`src/rtl/mac_pkg.sv`:
```
// Shared constants and state encoding for the MAC inverse divider.
package mac_pkg;

  localparam int MAC_A_W   = 8;
  localparam int MAC_ACC_W = 16;
  localparam int MAC_P_W   = 2 * MAC_A_W + 1;
  localparam int MAC_CNT_W = $clog2(MAC_P_W);

  typedef enum logic [1:0] {
    IDLE = 2'd0,
    PREP = 2'd1,
    DIV  = 2'd2
  } state_e;

endpackage

```
`src/rtl/div_step.sv`:
```
// One restoring-division step: shift in a dividend bit, conditionally subtract b.
module div_step #(
  parameter int A_W = 8
) (
  input  logic [A_W:0]   r_i,
  input  logic           bit_i,
  input  logic [A_W-1:0] b_i,
  output logic [A_W:0]   r_o,
  output logic           q_o
);

  logic [A_W+1:0] r_sh;
  logic [A_W+1:0] b_ext;

  // Shift the remainder left by one, compare against b and restore on borrow.
  always_comb begin
    r_sh  = {r_i, bit_i};
    b_ext = {2'b00, b_i};
    q_o   = (r_sh >= b_ext);
    r_o   = (A_W+1)'(q_o ? (r_sh - b_ext) : r_sh);
  end

endmodule

```
`src/rtl/mac_inverse_div_8_bit.sv`:
```
// Recovers a = (p - acc) / b from a MAC result, one quotient bit per clock.
module mac_inverse_div_8_bit
  import mac_pkg::*;
#(
  parameter int A_W   = MAC_A_W,
  parameter int ACC_W = MAC_ACC_W,
  parameter int P_W   = MAC_P_W
) (
  input  logic             clk,
  input  logic             rst_n,
  input  logic             start,
  input  logic [P_W-1:0]   p,
  input  logic [ACC_W-1:0] acc,
  input  logic [A_W-1:0]   b,
  output logic             busy,
  output logic             done,
  output logic [A_W-1:0]   a,
  output logic [A_W-1:0]   rem,
  output logic             dz,
  output logic             neg,
  output logic             ovf
);

  localparam int CNT_W = $clog2(P_W);
  localparam logic [CNT_W-1:0] LAST_CNT = CNT_W'(P_W - 1);

  state_e           state_q;
  logic [P_W-1:0]   p_q;
  logic [ACC_W-1:0] acc_q;
  logic [A_W-1:0]   b_q;
  logic [P_W-1:0]   dvd_q;
  logic [P_W-2:0]   q_q;
  logic [A_W:0]     r_q;
  logic [CNT_W-1:0] cnt_q;

  logic [P_W:0]     diff_d;
  logic [A_W:0]     r_d;
  logic             qbit_d;
  logic [P_W-1:0]   q_d;

  // Difference is one bit wider than p so its MSB is the borrow (p < acc).
  assign diff_d = {1'b0, p_q} - (P_W+1)'(acc_q);
  assign q_d    = {q_q, qbit_d};

  div_step #(.A_W(A_W)) u_step (
    .r_i   (r_q),
    .bit_i (dvd_q[P_W-1]),
    .b_i   (b_q),
    .r_o   (r_d),
    .q_o   (qbit_d)
  );

  // Control FSM with operand latching, iteration and registered results.
  always_ff @(posedge clk) begin
    if (!rst_n) begin
      state_q <= IDLE;
      busy    <= 1'b0;
      done    <= 1'b0;
      a       <= '0;
      rem     <= '0;
      dz      <= 1'b0;
      neg     <= 1'b0;
      ovf     <= 1'b0;
    end else begin
      done <= 1'b0;
      case (state_q)
        IDLE: begin
          if (start) begin
            p_q     <= p;
            acc_q   <= acc;
            b_q     <= b;
            busy    <= 1'b1;
            dz      <= 1'b0;
            neg     <= 1'b0;
            ovf     <= 1'b0;
            state_q <= PREP;
          end
        end
        PREP: begin
          if (b_q == '0) begin
            dz      <= 1'b1;
            a       <= '1;
            rem     <= '0;
            done    <= 1'b1;
            busy    <= 1'b0;
            state_q <= IDLE;
          end else if (diff_d[P_W]) begin
            neg     <= 1'b1;
            a       <= '0;
            rem     <= '0;
            done    <= 1'b1;
            busy    <= 1'b0;
            state_q <= IDLE;
          end else begin
            dvd_q   <= diff_d[P_W-1:0];
            r_q     <= '0;
            q_q     <= '0;
            cnt_q   <= '0;
            state_q <= DIV;
          end
        end
        DIV: begin
          dvd_q <= {dvd_q[P_W-2:0], 1'b0};
          r_q   <= r_d;
          q_q   <= q_d[P_W-2:0];
          cnt_q <= cnt_q + CNT_W'(1);
          if (cnt_q == LAST_CNT) begin
            done    <= 1'b1;
            busy    <= 1'b0;
            state_q <= IDLE;
            rem     <= r_d[A_W-1:0];
            if (|q_d[P_W-1:A_W]) begin
              ovf <= 1'b1;
              a   <= '1;
            end else begin
              a   <= q_d[A_W-1:0];
            end
          end
        end
        default: state_q <= IDLE;
      endcase
    end
  end

endmodule

```
`config.mk`:
```
export PLATFORM = ihp-sg13g2
export DESIGN_NAME = mac_inverse_div_8_bit
export DESIGN_NICKNAME = d
export VERILOG_FILES = /design/src/rtl/mac_pkg.sv /design/src/rtl/div_step.sv /design/src/rtl/mac_inverse_div_8_bit.sv
export SDC_FILE = /design/constraint.sdc
export NUM_CORES = 1
export LEC_CHECK = 0
export ABC_AREA = 1
export BUFFER_PORTS_ARGS = -buffer_cell sg13g2_buf_1
export CORE_ASPECT_RATIO = 1.2
export CORE_MARGIN = 30
export CORE_UTILIZATION = 36
export CTS_BUF_LIST = sg13g2_buf_4
export CTS_CLUSTER_SIZE = 6
export DETAILED_ROUTE_END_ITERATION = 10
export GPL_TIMING_DRIVEN = 0
export SLEW_MARGIN = 20
export SYNTH_ARGS = -nofsm -noshare
export SYNTH_HDL_FRONTEND = slang
export SYNTH_SLANG_ARGS = --single-unit
```
`constraint.sdc`:
```
create_clock -name clk -period 3.1 [get_ports clk]
set_clock_uncertainty 0.2 [all_clocks]
set_input_delay 0 -clock clk [delete_from_list [all_inputs] [get_ports clk]]
set_output_delay 0 -clock clk [all_outputs]
set_load 0.01 [all_outputs]
```
==> reports/results.txt, run 1 <==
status = finished with violations
failing checks = fanout limit
pins over their slew limit = 0
max-cap viol count = 0
dpl ws = -0.0673 ns
Critical R2R Launch = acc_q[0]$_DFFE_PP_
TritonCTS Sinks = 111
CTS tree = built
dpl hpwl = 16.2 mm
Worst VDD drop = 4750 uV
Worst Path Arrival = 2.78 ns
Mapped Avg Cell Area = 15.5 um2
Flop pwr share = 62.9%
Final Cycle Share = 90.9%
I/O pins = 65
die extent in x = 217 um
Clk pwr share = 13.1%
unrepaired setup endpoints after global routing = no
sw power = 905 uW
min-delay worst type = primary input to register
synthesized cell area = 0.0107 mm2
CP Max Fanout = 8
HP Start = b[5]
GPL Wtd Cong = 0.499
Overflow after GRT = 0
setup violators final = 0
multi-input logic area = 0.00436 mm2
diode count = 0
maximum cell stage delay along the critical path = 0.21 ns
drt drc = 0
CP Capture Type = register
Yosys Warn Count = 1
DRC violation total after the first TritonRoute iteration = 182
internal power = 2950 uW
Critical Path RT = 3.06 ns
worst-margin pin slew = 0.315 ns
CP dominant cell by count = nand2_2
PortBufs = 63
Sw Ratio = 23.5%
CP Launch Type = register
global-route wire length before repair = 32.5 mm
clock buffer depth = 2
wire per inst = 21.1 um
clk root buf = buf_4
Cell Rows = 49
Crit. Startpoint = acc_q[0]$_DFFE_PP_
Register Area = 0.00544 mm2
power density over the cells = 290 mW/mm2
Distinct cells, synth = 29
fin util = 45.7%
kind of critical path = register to register
Core Box Area = 0.0291 mm2
fill count = 1795
P&R area growth vs syn = 24.1%
max frequency = 0.355 GHz
final setup margin = 0.281 ns
final WL = 20.4 mm
Worst-Skew Late Latency = 0.30 ns
vias in the first global route = 5150
max-fanout violation count = 1
layout cell share with drive strength beyond 1 = 5.69%
Slowest-stage cell, CP = dfrbpq_1
Final ANT Viol Nets = 0
Die Area = 0.0541 mm2
Die Y = 249 um
leakage power = 1.04 uW
nets = 1011
Final Hold Vio Count = 0
DR pass1 iterations = 4
vias per cell = 5.03
sequential area share after synthesis = 50.8%
H-tree levels = 4
Initial Util = 36.8%
largest net degree at the start of global routing = 17
min Tclk post-route = 2.82 ns
top_reg_cell synth = dfrbpq_1
initial antenna violation count = 0
CTS buffer count = 17
gr usage total = 5.18%
Combinational Power Share = 24.0%
vias = 4860
tap cells = 0
Worst-path clk slew = 0.06 ns
relative slew slack = 87.4%
flops & latches, synth = 111
Post-Synthesis Cells = 691
-- what timing repair did --
action                     4_1_cts  5_1_grt
resized for setup                1        7
pin swaps                        0        1
gates cloned                     0        0
hold endpoints to repair        54        2
hold buffers                    47        2
setup buffers                    0        2
setup endpoints to repair       17       34
-- power by group through the flow --
stage	combinational, uW	clock [uW]	sequential, uW
3_5_place_dp	882	0	2460
4_1_cts	924	526	2430
6_report	925	505	2430
2_1_floorplan	695	0	2430
3_3_place_gp	848	0	2450
5_1_grt	1050	573	2450
-- flip-flops by register name (all words and copies together), names as in the netlist, 2 cells and up --
| signal | count |
|---|---|
| a | 8 |
| rem | 8 |
| dvd_q | 17 |
| state_q | 2 |
| q_q | 16 |
| acc_q | 16 |
| b_q | 8 |
| r_q | 9 |
| cnt_q | 5 |
| p_q | 17 |
-- critical path: cells and delay by family, from the launching register on --
| kind | cells | cell delay [ns] |
|---|---|---|
| simple gates | 20 | 1.29 |
| compound gates | 2 | 0.26 |
| flops | 1 | 0.21 |
| buf+inv | 8 | 0.75 |
-- final timing paths --
check / cells after the start / slack (ns) / to
worst min-delay path: 4 / 0.03 / b_q[5]$_DFFE_PP_
worst max-delay path: 30 / 0.28 / r_q[7]$_SDFFCE_PN0P_
worst min register to register: 2 / 0.10 / busy$_SDFFE_PN0P_
worst max register to register: 30 / 0.28 / r_q[7]$_SDFFCE_PN0P_
-- Yosys cell counts (2+ instances only) --
| library cell | n | area [um2] |
|---|---|---|
| o21ai_1 | 94 | 853 |
| nand2b_1 | 9 | 81.6 |
| nand3b_1 | 7 | 88.9 |
| mux2_1 | 25 | 454 |
| nand3_1 | 14 | 127 |
| xnor2_1 | 19 | 276 |
| nor4_1 | 3 | 32.7 |
| nor2_1 | 48 | 348 |
| nor2b_1 | 25 | 227 |
| nor3_1 | 4 | 36.3 |
| a21o_1 | 3 | 38.1 |
| xor2_1 | 2 | 29.0 |
| buf_8 | 5 | 118 |
| a21oi_1 | 45 | 408 |
| nand2_2 | 13 | 142 |
| inv_1 | 76 | 414 |
| dfrbpq_1 | 111 | 5440 |
| and2_1 | 5 | 45.4 |
| buf_16 | 3 | 136 |
| nand4_1 | 17 | 185 |
| buf_4 | 4 | 58.1 |
| nand2_1 | 131 | 951 |
| buf_1 | 20 | 145 |
| nor2_2 | 2 | 21.8 |
| buf_2 | 2 | 18.1 |
-- kinds of logic after synthesis --
logic type / after synthesis / share of synthesized area, %
XOR/XNOR: 21 / 2.85
other: 1 / 0.0678
multiplexers: 25 / 4.24
AND/OR/NAND/NOR: 279 / 21.5
AO/OA/AOI/OAI: 142 / 12.1
buffers and inverters: 112 / 8.47
flip-flops: 111 / 50.8
-- stage by stage --
| stage | hold WS, ns | setup TNS [ns] | area [um2] | total power [uW] | std cells |
|---|---|---|---|---|---|
| floorplan | -0.101 | 0 | 11500 | 3130 | 801 |
| global placement | -0.0392 | 0 | 12000 | 3300 | 864 |
| detailed placement | -0.0358 | -0.530 | 12200 | 3340 | 897 |
| CTS | 0.00277 | 0 | 13200 | 3880 | 962 |
| global route | 0.00502 | 0 | 13300 | 4080 | 966 |
| finish | 0.0305 | 0 | 13300 | 3860 | 966 |
-- layout make-up --
cell class,instances,area share (%)
plain buffers,34,3.58
inverters,78,3.25
clock buffers,17,1.86
flip-flops and latches,111,40.9
multi-input cells,467,32.8
repair buffers,147,11.5
clock inverters,1,0.0410
tie cells,111,6.06
-- cells in the final DEF (no fill, tap or decap) --
cell,instances
inv_1,77
nand4_1,17
nand3_1,14
nor2_1,48
buf_16,3
nor2_2,2
tiehi,111
mux2_1,25
o21ai_1,94
dlygate4sd3_1,49
a21o_1,3
inv_2,1
nand2b_1,9
nor2b_2,1
xnor2_1,19
xor2_1,2
nand3b_1,7
a21oi_1,45
nand2_2,13
nor4_1,3
buf_4,23
nor2b_1,25
dfrbpq_1,111
nand2_1,131
nor3_1,4
buf_1,112
and2_1,5
buf_2,6
inv_4,1
buf_8,5
-- per-layer routing --
layer / wire length, um / global-route usage, %
Metal4: 233 / 0.0726
Metal2: 11400 / 12.8
Metal3: 8740 / 8.36
Metal5: 0 / 0
Power figures use the tool's default switching activity.
==> inputs of run 2 (changes only) <==
Settings changed: PLACE_DENSITY set to 0.58.
==> run 2 against run 1 <==
  * The flow still finishes with violations (fanout limit)
  * Via count increased by 1.8%
  * Sequential share of layout area shrank 0.61 points
  * Highest routed layer unchanged
  * Routed wire length grew 2.4%
  * Critical path type unchanged
  * Cell count up 1.2%
  * Sequential cell count did not move
  * Global-route usage rose by 0.16 points
  * Total power increased by 0.20%
  * Utilization is 0.69 points higher
  * Count of clock-buffer cells in the layout is the same
  * Cell area up 1.5%
==> reports/results.txt, run 2 (synthesized netlist as in run 1, its figures left out) <==
Final ANT Viol Nets = 0
clk root buf = buf_4
die extent in x = 217 um
CTS tree = built
maximum cell stage delay along the critical path = 0.21 ns
final WL = 20.9 mm
wire per inst = 21.4 um
Largest regs = dvd_q: 17 flops, p_q: 17 flops
dpl cells = 897
Final Cycle Share = 89.5%
Final Hold Vio Count = 0
Worst VDD drop = 4110 uV
Critical R2R Launch = acc_q[0]$_DFFE_PP_
Top delay family on crit path = simple AND/OR/NAND/NOR gates
status = finished with violations
clock buffer depth = 2
Core Box Area = 0.0291 mm2
wire length on Metal3 = 9.06 mm
layout cell share with drive strength beyond 1 = 5.73%
max-fanout violation count = 1
Worst-path clk slew = 0.05 ns
initial antenna violation count = 0
gr usage total = 5.34%
reg2reg path depth = 30
GPL Wtd Cong = 0.502
Worst-Skew Late Latency = 0.31 ns
CP bufs+invs = 8
Critical Path End = r_q[3]$_SDFFCE_PN0P_
failing checks = fanout limit
Die Y = 249 um
kind of critical path = register to register
leakage power = 1.04 uW
Hold Crit Depth = 4
vias in the first global route = 5155
r2r setup slk = 0.33 ns
relative slew slack = 87.1%
Die Area = 0.0541 mm2
final setup margin = 0.325 ns
drt drc = 0
unrepaired setup endpoints after global routing = no
most frequent cells in the layout = nand2_1 (131), buf_1 (112), dfrbpq_1 (111), tiehi (111), o21ai_1 (94)
H-tree levels = 4
DR WL Metal4 = 360 um
max frequency = 0.360 GHz
Critical Path RT = 3.08 ns
TritonCTS Sinks = 111
Levels on crit path = 30
commonest non-fill, non-tap cell in the layout = nand2_1
Final Non-Filler Cells = 978
CTS buffer count = 17
I/O pins = 65
DRC violation total after the first TritonRoute iteration = 129
CP Launch Type = register
CP Capture Type = register
vias = 4947
setup violators final = 0
Slowest-stage cell, CP = dfrbpq_1
largest net degree at the start of global routing = 17
dpl hpwl = 16.3 mm
r2r endpoint = r_q[3]$_SDFFCE_PN0P_
PortBufs = 63
WHS = 0.0284 ns
diode count = 0
worst-margin pin slew = 0.322 ns
dpl ws = -0.0982 ns
vias per cell = 5.06
Overflow after GRT = 0
max-cap viol count = 0
HP Start = b[5]
DR pass1 iterations = 4
fill count = 1753
min Tclk post-route = 2.77 ns
power density over the cells = 287 mW/mm2
Crit. Startpoint = acc_q[0]$_DFFE_PP_
nets = 1023
CP dominant cell by count = nand2_2
Worst Path Arrival = 2.76 ns
tap cells = 0
Initial Util = 36.8%
final setup TNS = 0 ns
CP Max Fanout = 8
pins over their slew limit = 0
Cell Rows = 49
global-route wire length before repair = 32.8 mm
Metal2 Routed Length = 11.5 mm
min-delay worst type = primary input to register
P&R area growth vs syn = 26.0%
## run 2: worst min path at each step
stage                                    end
after floorplan           acc_q[0]$_DFFE_PP_
after global routing        p_q[6]$_DFFE_PP_
after global placement    acc_q[7]$_DFFE_PP_
after detailed placement    p_q[9]$_DFFE_PP_
after CTS                   p_q[3]$_DFFE_PP_
final                       b_q[5]$_DFFE_PP_
## run 2: repair_timing
| action | 4_1_cts | 5_1_grt |
|---|---|---|
| setup buffers | 0 | 3 |
| hold endpoints to repair | 54 | 6 |
| pin swaps | 0 | 1 |
| hold buffers | 54 | 6 |
| setup endpoints to repair | 24 | 32 |
| gates resized for setup | 2 | 9 |
| gates cloned | 0 | 0 |
## run 2: metrics by stage
stage | util (%) | total power, uW | cell area (um2)
2_1_floorplan | - | 3130 | 11500
3_3_place_gp | 41.2 | 3310 | 12000
3_5_place_dp | 42.0 | 3340 | 12200
4_1_cts | 45.9 | 3890 | 13300
5_1_grt | 46.4 | 4090 | 13500
6_report | 46.4 | 3870 | 13500
## run 2: final cells by class
class                      instances  area, um2  share of cell area, %
buffer                            34        475                   3.52
clock buffer                      17        247                   1.83
clock inverter                     1       5.44                 0.0403
inverter                          78        432                   3.20
multi-input combinational        467       4360                   32.3
sequential                       111       5440                   40.3
tie                              111        806                   5.97
timing repair buffer             159       1730                   12.8
## run 2: worst reg2reg max path, delay by kind of cell, from the launching register on
family | cells | stage delay [ns]
AND/OR/NAND/NOR | 20 | 1.27
buffers and inverters | 8 | 0.73
flip-flops | 1 | 0.21
AO/OA/AOI/OAI | 2 | 0.22
## run 2: where the power goes
part / total, uW / internal (uW) / switching [uW]
registers: 2430 / 2320 / 108
logic: 936 / 440 / 496
clock network: 502 / 202 / 300
## run 2: routing by layer
| layer | share of wire [%] | GRT usage [%] | vias up |
|---|---|---|---|
| Metal4 | 1.7 | 0 | 0 |
| Metal3 | 43 | 8.55 | 49 |
| Metal5 | 0 | 0 | - |
| Metal2 | 55 | 13.3 | 2100 |
| Metal1 | - | - | 2798 |
==> inputs of run 3 (changes only) <==
Settings changed: BUFFER_PORTS_ARGS -buffer_cell sg13g2_buf_1 to -buffer_cell sg13g2_buf_2.
==> run 3 against run 2 <==
  * The flow still finishes with violations (fanout limit)
  * Largest power group unchanged
  * Sequential cell count is the same
  * Sequential share of layout area decreased by 0.11 points
  * Routed wire length down 0.22%
  * Setup slack got worse by 0.0014 ns
  * Die area is the same
  * Largest cell class unchanged
  * Critical endpoint is now q_q[11]$_SDFFCE_PN0P_
  * Highest routed layer unchanged
  * Fmax about the same
  * Worst hold slack gained 0.0033 ns
  * Total power up 0.35%
  * Global-route usage decreased by 0.071 points
  * Cell count down 0.41%
  * Utilization rose by 0.13 points
  * Count of clock-buffer cells in the layout did not move
==> reports/results.txt, run 3 (synthesized netlist as in run 1, its figures left out) <==
P&R area growth vs syn = 26.3%
Die Area = 0.0541 mm2
DRC violation total after the first TritonRoute iteration = 198
max-fanout violation count = 1
Final Non-Filler Cells = 974
clk root buf = buf_4
I/O pins = 65
CP Max Fanout = 8
CP Capture Type = register
dpl cells = 897
H-tree levels = 4
power density over the cells = 287 mW/mm2
most frequent cells in the layout = nand2_1 (131), dfrbpq_1 (111), tiehi (111)
nets = 1019
Worst Path Arrival = 2.75 ns
dpl ws = -0.0934 ns
failing checks = fanout limit
wire length on Metal3 = 8.93 mm
CP Launch Type = register
gr usage total = 5.27%
leakage power = 1.04 uW
largest net degree at the start of global routing = 17
Final ANT Viol Nets = 0
Worst VDD drop = 4360 uV
status = finished with violations
worst-margin pin slew = 0.333 ns
die extent in x = 217 um
final setup margin = 0.324 ns
diode count = 0
commonest non-fill, non-tap cell in the layout = nand2_1
CP dominant cell by count = nand2_2
Initial Util = 36.8%
Cell Rows = 49
fill count = 1783
CP bufs+invs = 8
fin util = 46.5%
Final Cycle Share = 89.6%
min-delay worst type = primary input to register
relative slew slack = 86.7%
vias = 4903
max-cap viol count = 0
Metal2 Routed Length = 11.7 mm
min Tclk post-route = 2.78 ns
pins over their slew limit = 0
Largest regs = dvd_q: 17 flops, p_q: 17 flops
initial antenna violation count = 0
Overflow after GRT = 0
vias in the first global route = 5097
GPL Wtd Cong = 0.504
unrepaired setup endpoints after global routing = no
kind of critical path = register to register
DR pass1 iterations = 4
Core Box Area = 0.0291 mm2
Slowest-stage cell, CP = dfrbpq_1
maximum cell stage delay along the critical path = 0.22 ns
TritonCTS Sinks = 111
drt drc = 0
clock buffer depth = 2
setup violators final = 0
max frequency = 0.360 GHz
global-route wire length before repair = 32.5 mm
Die Y = 249 um
Final Hold Vio Count = 0
DR WL Metal4 = 155 um
final WL = 20.8 mm
vias per cell = 5.03
CTS tree = built
Worst-path clk slew = 0.05 ns
wire per inst = 21.4 um
Worst-Skew Late Latency = 0.31 ns
dpl hpwl = 16.4 mm
tap cells = 0
layout cell share with drive strength beyond 1 = 12.1%
CTS buffer count = 17
PortBufs = 63
Critical Path RT = 3.08 ns
Top delay family on crit path = simple AND/OR/NAND/NOR gates
## run 3: cell count changes in the layout (fill, tap and decap cells not counted), sizes merged
cell	delta
dlygate4sd3	-5
buf	+1
## run 3: final timing paths
path                       start                     to  slack (ns)  cells after the start
max           acc_q[0]$_DFFE_PP_  q_q[11]$_SDFFCE_PN0P_        0.32                     31
min                       acc[1]     acc_q[1]$_DFFE_PP_        0.03                      4
max reg2reg   acc_q[0]$_DFFE_PP_  q_q[11]$_SDFFCE_PN0P_        0.32                     31
min reg2reg  dvd_q[13]$_DFFE_PP_    dvd_q[13]$_DFFE_PP_        0.10                      2
## run 3: routing by layer
layer / global-route usage [%] / part of all wire, %
Metal5: 0 / 0
Metal4: 0 / 0.74
Metal3: 8.39 / 43
Metal2: 13.2 / 56
## run 3: repair_timing
item / CTS / global route
pin swaps: 0 / 3
setup buffers: 0 / 4
hold buffers: 51 / 4
resized for setup: 1 / 9
setup endpoints to repair: 24 / 47
hold endpoints to repair: 54 / 4
## run 3: tightest hold or removal path: stages
cell and delay [ns]:
dlygate4sd3_1 0.36, buf_2 0.07, nand2_1 0.04, o21ai_1 0.04
## run 3: report_power, final
group | total [uW] | internal (uW) | switching (uW)
clock network | 504 | 202 | 301
registers | 2430 | 2320 | 109
logic | 947 | 449 | 498
## run 3: layout make-up
class	count	area, um2	area share (%)
multi-input cells	467	4360	32.2
plain buffers	34	475	3.51
clock buffers	17	247	1.82
inverters	78	432	3.19
flip-flops and latches	111	5440	40.2
tie cells	111	806	5.95
clock inverters	1	5.44	0.0402
repair buffers	155	1770	13.1
## run 3: stage by stage
step | setup TNS [ns] | hold WS [ns] | area, um2 | power, uW
4_1_cts | 0 | 0.00188 | 13400 | 3900
3_5_place_dp | -1.18 | -0.0326 | 12300 | 3350
2_1_floorplan | 0 | -0.101 | 11500 | 3130
3_3_place_gp | 0 | -0.0335 | 12100 | 3320
6_report | 0 | 0.0317 | 13500 | 3880
5_1_grt | 0 | 0.000702 | 13500 | 4100
